### src/rtl/intt_butterfly_if.sv
`default_nettype none
// +--------------------------------------------------------------------+
// | intt_butterfly_if : stream bus of the inverse GS butterfly (in/out) |
// | rev 1.0                                                            |
// +--------------------------------------------------------------------+
interface intt_butterfly_if #(
  parameter int W = 16
);
  logic                in_valid;
  logic                in_ready;
  logic                mode_scale_i;
  logic signed [W-1:0] coeff_a_i;
  logic signed [W-1:0] coeff_b_i;
  logic signed [W-1:0] twiddle_i;
  logic                out_valid;
  logic                out_ready;
  logic        [W-1:0] coeff_a_o;
  logic        [W-1:0] coeff_b_o;

  modport master (
    output in_valid, mode_scale_i, coeff_a_i, coeff_b_i, twiddle_i, out_ready,
    input  in_ready, out_valid, coeff_a_o, coeff_b_o
  );

  modport slave (
    input  in_valid, mode_scale_i, coeff_a_i, coeff_b_i, twiddle_i, out_ready,
    output in_ready, out_valid, coeff_a_o, coeff_b_o
  );
endinterface
`default_nettype wire

### src/rtl/intt_butterfly.sv
`default_nettype none
// +--------------------------------------------------------------------+
// | intt_butterfly : 3-stage Gentleman-Sande butterfly, mod Q, Montgomery|
// | rev 1.0                                                            |
// +--------------------------------------------------------------------+
module intt_butterfly #(
  parameter int W    = 16,
  parameter int Q    = 3329,
  parameter int QINV = 62209
) (
  input  wire logic       clk,
  input  wire logic       rst_n,
  intt_butterfly_if.slave bus,
  output logic            busy_o
);
  localparam int                 WP1    = W + 1;
  localparam int                 W2     = 2 * W;
  localparam logic signed [W:0]  C_QE   = WP1'(Q);
  localparam logic signed [W2-1:0] C_QW = W2'(Q);
  localparam logic [W-1:0]       C_QINV = W'(QINV);

  // Single conditional correction brings [-Q,2Q) into [0,Q).
  function automatic logic signed [W:0] reduce_in(input logic signed [W-1:0] x);
    logic signed [W:0] v;
    v = {x[W-1], x};
    if (v < 0)          v = v + C_QE;
    else if (v >= C_QE) v = v - C_QE;
    return v;
  endfunction

  function automatic logic [W-1:0] mont(input logic signed [W2-1:0] t);
    logic        [W-1:0]  m;
    logic signed [W-1:0]  u;
    logic signed [W2-1:0] r;
    m = t[W-1:0] * C_QINV;
    u = m;
    r = (t - u * C_QW) >>> W;
    if (r < 0) r = r + C_QW;
    return r[W-1:0];
  endfunction

  logic                 s1_valid_q, s2_valid_q, s3_valid_q;
  logic                 adv;
  logic [W-1:0]         s1_sum_q, s1_diff_q, s1_tw_q;
  logic                 s1_mode_q;
  logic signed [W2-1:0] s2_pa_q, s2_pb_q;
  logic [W-1:0]         s2_sum_q;
  logic                 s2_mode_q;
  logic [W-1:0]         s3_a_q, s3_b_q;

  logic signed [W:0]    ra, rb, sum_x, diff_x;
  logic [W-1:0]         s1_sum_d, s1_diff_d;
  logic signed [W2-1:0] s2_pa_d, s2_pb_d;
  logic [W-1:0]         s3_a_d, s3_b_d;

  // A full S3 that is not being drained stalls the whole pipe.
  assign adv          = !s3_valid_q || bus.out_ready;
  assign bus.in_ready = adv;

  always_comb begin
    ra     = reduce_in(bus.coeff_a_i);
    rb     = reduce_in(bus.coeff_b_i);
    sum_x  = ra + rb;
    if (sum_x >= C_QE) sum_x = sum_x - C_QE;
    diff_x = ra - rb;
    if (diff_x < 0) diff_x = diff_x + C_QE;
    s1_sum_d  = sum_x[W-1:0];
    s1_diff_d = diff_x[W-1:0];
    s2_pa_d   = $signed({{W{1'b0}}, s1_sum_q})  * $signed({{W{1'b0}}, s1_tw_q});
    s2_pb_d   = $signed({{W{1'b0}}, s1_diff_q}) * $signed({{W{1'b0}}, s1_tw_q});
    s3_b_d    = mont(s2_pb_q);
    s3_a_d    = s2_mode_q ? mont(s2_pa_q) : s2_sum_q;
  end

  always_ff @(posedge clk) begin
    if (!rst_n) begin
      s1_valid_q <= 1'b0;
      s2_valid_q <= 1'b0;
      s3_valid_q <= 1'b0;
      s1_sum_q   <= '0;
      s1_diff_q  <= '0;
      s1_tw_q    <= '0;
      s1_mode_q  <= 1'b0;
      s2_pa_q    <= '0;
      s2_pb_q    <= '0;
      s2_sum_q   <= '0;
      s2_mode_q  <= 1'b0;
      s3_a_q     <= '0;
      s3_b_q     <= '0;
    end else if (adv) begin
      s1_valid_q <= bus.in_valid;
      s1_sum_q   <= s1_sum_d;
      s1_diff_q  <= s1_diff_d;
      s1_tw_q    <= bus.twiddle_i;
      s1_mode_q  <= bus.mode_scale_i;
      s2_valid_q <= s1_valid_q;
      s2_pa_q    <= s2_pa_d;
      s2_pb_q    <= s2_pb_d;
      s2_sum_q   <= s1_sum_q;
      s2_mode_q  <= s1_mode_q;
      s3_valid_q <= s2_valid_q;
      s3_a_q     <= s3_a_d;
      s3_b_q     <= s3_b_d;
    end
  end

  assign bus.out_valid = s3_valid_q;
  assign bus.coeff_a_o = s3_a_q;
  assign bus.coeff_b_o = s3_b_q;
  assign busy_o        = s1_valid_q | s2_valid_q | s3_valid_q;
endmodule
`default_nettype wire

### src/flat_wrapper.sv
// flat-port wrapper written by rule: the top's interface ports become plain ports
module intt_butterfly_flat 
#(
  parameter int W    = 16,
  parameter int Q    = 3329,
  parameter int QINV = 62209
)
  (clk, rst_n, busy_o, bus_in_valid, bus_mode_scale_i, bus_coeff_a_i, bus_coeff_b_i, bus_twiddle_i, bus_out_ready, bus_in_ready, bus_out_valid, bus_coeff_a_o, bus_coeff_b_o);
  intt_butterfly_if #(.W(W)) bus_i ();
  input  wire logic clk;
  input  wire logic rst_n;
  output logic busy_o;
  input wire logic [$bits(bus_i.in_valid)-1:0] bus_in_valid;
  input wire logic [$bits(bus_i.mode_scale_i)-1:0] bus_mode_scale_i;
  input wire logic [$bits(bus_i.coeff_a_i)-1:0] bus_coeff_a_i;
  input wire logic [$bits(bus_i.coeff_b_i)-1:0] bus_coeff_b_i;
  input wire logic [$bits(bus_i.twiddle_i)-1:0] bus_twiddle_i;
  input wire logic [$bits(bus_i.out_ready)-1:0] bus_out_ready;
  output wire logic [$bits(bus_i.in_ready)-1:0] bus_in_ready;
  output wire logic [$bits(bus_i.out_valid)-1:0] bus_out_valid;
  output wire logic [$bits(bus_i.coeff_a_o)-1:0] bus_coeff_a_o;
  output wire logic [$bits(bus_i.coeff_b_o)-1:0] bus_coeff_b_o;
  assign bus_i.in_valid = bus_in_valid;
  assign bus_i.mode_scale_i = bus_mode_scale_i;
  assign bus_i.coeff_a_i = bus_coeff_a_i;
  assign bus_i.coeff_b_i = bus_coeff_b_i;
  assign bus_i.twiddle_i = bus_twiddle_i;
  assign bus_i.out_ready = bus_out_ready;
  assign bus_in_ready = bus_i.in_ready;
  assign bus_out_valid = bus_i.out_valid;
  assign bus_coeff_a_o = bus_i.coeff_a_o;
  assign bus_coeff_b_o = bus_i.coeff_b_o;
  intt_butterfly #(.W(W), .Q(Q), .QINV(QINV)) u_core (.clk(clk), .rst_n(rst_n), .bus(bus_i), .busy_o(busy_o));
endmodule
### config.mk
export PLATFORM = asap7
export DESIGN_NAME = intt_butterfly_flat
export DESIGN_NICKNAME = d
export VERILOG_FILES = /design/src/rtl/intt_butterfly_if.sv /design/src/rtl/intt_butterfly.sv /design/src/flat_wrapper.sv
export SDC_FILE = /design/constraint.sdc
export NUM_CORES = 2
export LEC_CHECK = 0
export BUFFER_PORTS_ARGS = -buffer_cell BUFx2_ASAP7_75t_R
export CAP_MARGIN = 5
export CORE_UTILIZATION = 49
export CORNER = WC
export DETAILED_ROUTE_END_ITERATION = 10
export PLACE_DENSITY = 0.67
export SLEW_MARGIN = 25
export SYNTH_ARGS = -nofsm -noshare
export SYNTH_HDL_FRONTEND = slang
export SYNTH_SLANG_ARGS = --single-unit
### constraint.sdc
# times in ps, capacitances in fF
create_clock -name clk -period 2560 [get_ports clk]
set_input_delay 512 -clock clk [delete_from_list [all_inputs] [get_ports clk]]
set_output_delay 512 -clock clk [all_outputs]
set_load 1 [all_outputs]
==> results_dict.tcl <==
set metrics [dict create \
    status "complete, no violations" \
    ys_warn_count 1 \
    synth_fa_ha_area_share_pct 22.3 \
    fin_setup_tns_ps 0 \
    finalClockSkew_ps 11.2 \
    path_delay_family "adder cells" \
    clock-sinks 165 \
    synth_cell_type_count 41 \
    critPathMaxFanout 15 \
    path_common_cell "FAx1" \
    die-area_um2 1150 \
    fin_nets 4821 \
    diodes 0 \
    synthesis.nets 4985 \
    synth.ff_latch_count 165 \
    grt_max_degree 88 \
    gp_congestion 0.589 \
    synth_cells 4440 \
    report.final.slew_viol_count 0 \
    ctsResizeCount 0 \
    tightest_slew_ps 234 \
    synth_comb_area_leader "simple AND/OR/NAND/NOR gates" \
    rsz0062_at_grt "no" \
    overflow 0 \
    drt-vias-per-instance 7.26 \
    insertion_delay_ps 123 \
    setup_viol_count_final 0 \
    cp_slowest_stage_delay_ps 194 \
    drc 0 \
    drive_above_1_share_pct 33.8 \
    end_kind "flip-flop" \
    fillCellCount 5424 \
    avgRoutedWirePerCell_um 2.18 \
    port_buffers 87 \
    numCtsBuffers 17 \
    cts.clk_slew.worst_paths_ps 23 \
    synth_compound_area_share_pct 13.6 \
    core_um2 1010 \
    clk_path_buf_depth 2 \
    multi_input_comb_area_um2 389 \
    path_buf_inv 2 \
    dp_hpwl_um 8080 \
    cts_tree "done" \
    die_h_um 33.9 \
    synth-xor-area-share_pct 16.3 \
    ys_seq_area_share_pct 9.63 \
    vias 33286 \
    critPathArrivalTime_ps 2294 \
    synth_simple_gate_area_share_pct 25.6 \
    period_share_pct 85.2 \
    regArea_um2 48.4 \
    hold_viol 0 \
    synth_area_per_cell_um2 0.113 \
    start_kind "flip-flop" \
    cts_hold_buffers 0 \
    max_slew_margin_pct 26.8 \
    max_freq_mhz 458 \
    required_ps 2672 \
    path_class "reg -> reg" \
    grt_pass1_wl_um 15900 \
    syn_area_um2 500 \
    std_cell_rows 117 \
    period_needed_ps 2182 \
    io_pins 88 \
    crit_slowest_cell "FAx1" \
    grt_pass1_vias 31063 \
    drtIter0Drc 773 \
    die_w_um 33.9 \
    drv_cap 0 \
    postRouteAntennaNets 0 \
    htree_levels 4 \
    dr.pass1.iters 4 \
    clockRootBuffer "BUFx8" \
    cts_setup_buffers 0 \
    track_usage_pct 10.6 \
    hold_path.class "reg -> reg" \
    area_growth_pct 1.27 \
    routed_wl_um 9990 \
    start_util_pct 49.7 \
]
## Yosys cell counts, drive strengths merged
library cell | number | area share (%)
OA221 | 1 | 0.047
OA222 | 1 | 0.035
OR2 | 173 | 3.0
FA | 492 | 20
AOI221 | 3 | 0.12
AO211 | 5 | 0.23
MAJ | 83 | 2.2
XOR2 | 141 | 4.5
AND5 | 2 | 0.047
OA33 | 3 | 0.088
NOR2 | 571 | 10
AO32 | 16 | 0.37
AO21 | 126 | 2.2
AND2 | 159 | 2.8
AND4 | 32 | 0.65
INV | 835 | 7.3
AOI211 | 17 | 0.60
AOI21 | 44 | 1.0
OR5 | 4 | 0.093
BUF | 355 | 5.3
OA211 | 136 | 3.2
NOR3 | 15 | 0.48
AND3 | 94 | 1.6
NAND3 | 10 | 0.32
OA31 | 22 | 0.96
OA21 | 120 | 2.5
AO31 | 8 | 0.37
AO22 | 7 | 0.18
OAI22 | 2 | 0.058
OR3 | 114 | 2.0
NAND2 | 202 | 3.5
OAI21 | 36 | 0.84
OA22 | 8 | 0.23
AOI22 | 4 | 0.12
OR4 | 51 | 1.0
AO221 | 15 | 0.44
XNOR2 | 368 | 12
DFFHQN | 165 | 9.6
## area by class of cell
class,count,share of cell area (%)
multi-input cells,3085,76.8
flip-flops and latches,165,9.56
inverters,835,7.23
repair buffers,172,2.87
well taps,293,1.69
clock buffers,19,1.13
clock inverters,13,0.720
## metal layers
| layer | wire, um | share of wire [%] | GRT usage (%) |
|---|---|---|---|
| M2 | 3880 | 39 | 26.4 |
| M3 | 5000 | 50 | 21.6 |
| M4 | 929 | 9.3 | 1.87 |
| M5 | 172 | 1.7 | 1.65 |
| M6 | 1 | 0.010 | 0 |
| M7 | 0 | 0 | 0 |
## registers in the layout, summed over array words and instances, names as in the netlist
name,count
u_core.s2_pb_q,32
u_core.s1_tw_q,16
u_core.bus.out_valid,1
u_core.s2_pa_q,32
u_core.bus.coeff_b_o,16
u_core.s1_valid_q,1
u_core.s2_mode_q,1
u_core.s2_valid_q,1
u_core.s1_diff_q,16
u_core.s2_sum_q,16
u_core.s1_mode_q,1
u_core.bus.coeff_a_o,16
u_core.s1_sum_q,16
## logic make-up (layout without fill, tap and decap cells)
logic type | count (synthesis) | in the layout
AND/OR/NAND/NOR | 1427 | 1427
XOR/XNOR | 509 | 509
buffers and inverters | 1190 | 1039
adder cells (fa/ha/maj) | 575 | 575
AO/OA/AOI/OAI | 574 | 574
flip-flops | 165 | 165
## path summary, 6_finish.rpt
check,start,to,slack (ps),depth (start not counted)
max,u_core.s2_pa_q[3]$_SDFFE_PN0P_,u_core.bus.coeff_a_o[5]$_SDFFE_PN0P_,378,25
min,u_core.bus.coeff_b_o[13]$_SDFFE_PN0P_,u_core.bus.coeff_b_o[13]$_SDFFE_PN0P_,96,2
max reg2reg,u_core.s2_pa_q[3]$_SDFFE_PN0P_,u_core.bus.coeff_a_o[5]$_SDFFE_PN0P_,378,25
min reg2reg,u_core.bus.coeff_b_o[13]$_SDFFE_PN0P_,u_core.bus.coeff_b_o[13]$_SDFFE_PN0P_,96,2
## stage by stage
| stage | cell area, um^2 | worst slack [ps] | util [%] | instances | hold WS [ps] |
|---|---|---|---|---|---|
| finish | 506 | 378 | 50.3 | 4582 | 96.2 |
| global route | 506 | 299 | 50.3 | 4582 | 102 |
| CTS | 503 | 391 | 50.0 | 4566 | 96.6 |
| detailed placement | 494 | 399 | 49.1 | 4534 | 95.6 |
| global placement | 493 | 429 | 49.0 | 4526 | 96.7 |
| floorplan | 500 | 533 | - | 4440 | 90.9 |
## cell usage in the layout, fill, tap and decap left out, drive strengths merged, types with 3 or more instances in the layout
master,instances
AO31,8
OA33,3
AO32,16
AO221,15
NAND2,202
AOI221,3
CKINVDC,10
AOI211,17
AO22,7
AO21,126
AND3,94
OA21,120
NAND3,10
DFFHQN,165
OA211,136
OR2,173
FA,492
OR5,4
AND4,32
OA22,8
XOR2,141
AO211,5
OR3,114
AND2,159
MAJ,83
BUF,191
NOR2,571
OA31,22
AOI22,4
NOR3,15
OAI21,36
INV,838
AOI21,44
OR4,51
XNOR2,368
## worst register-to-register path, delay by kind of cell, from the launching register on
family,cells,stage delay (ps)
adder cells (fa/ha/maj),6,824
XOR/XNOR,3,240
AND/OR/NAND/NOR,9,605
flip-flops,1,165
buffers and inverters,2,78
AO/OA/AOI/OAI,5,258
Power is not shown: default switching activity piles up to over one toggle a cycle in this logic, so the estimate is an artifact.
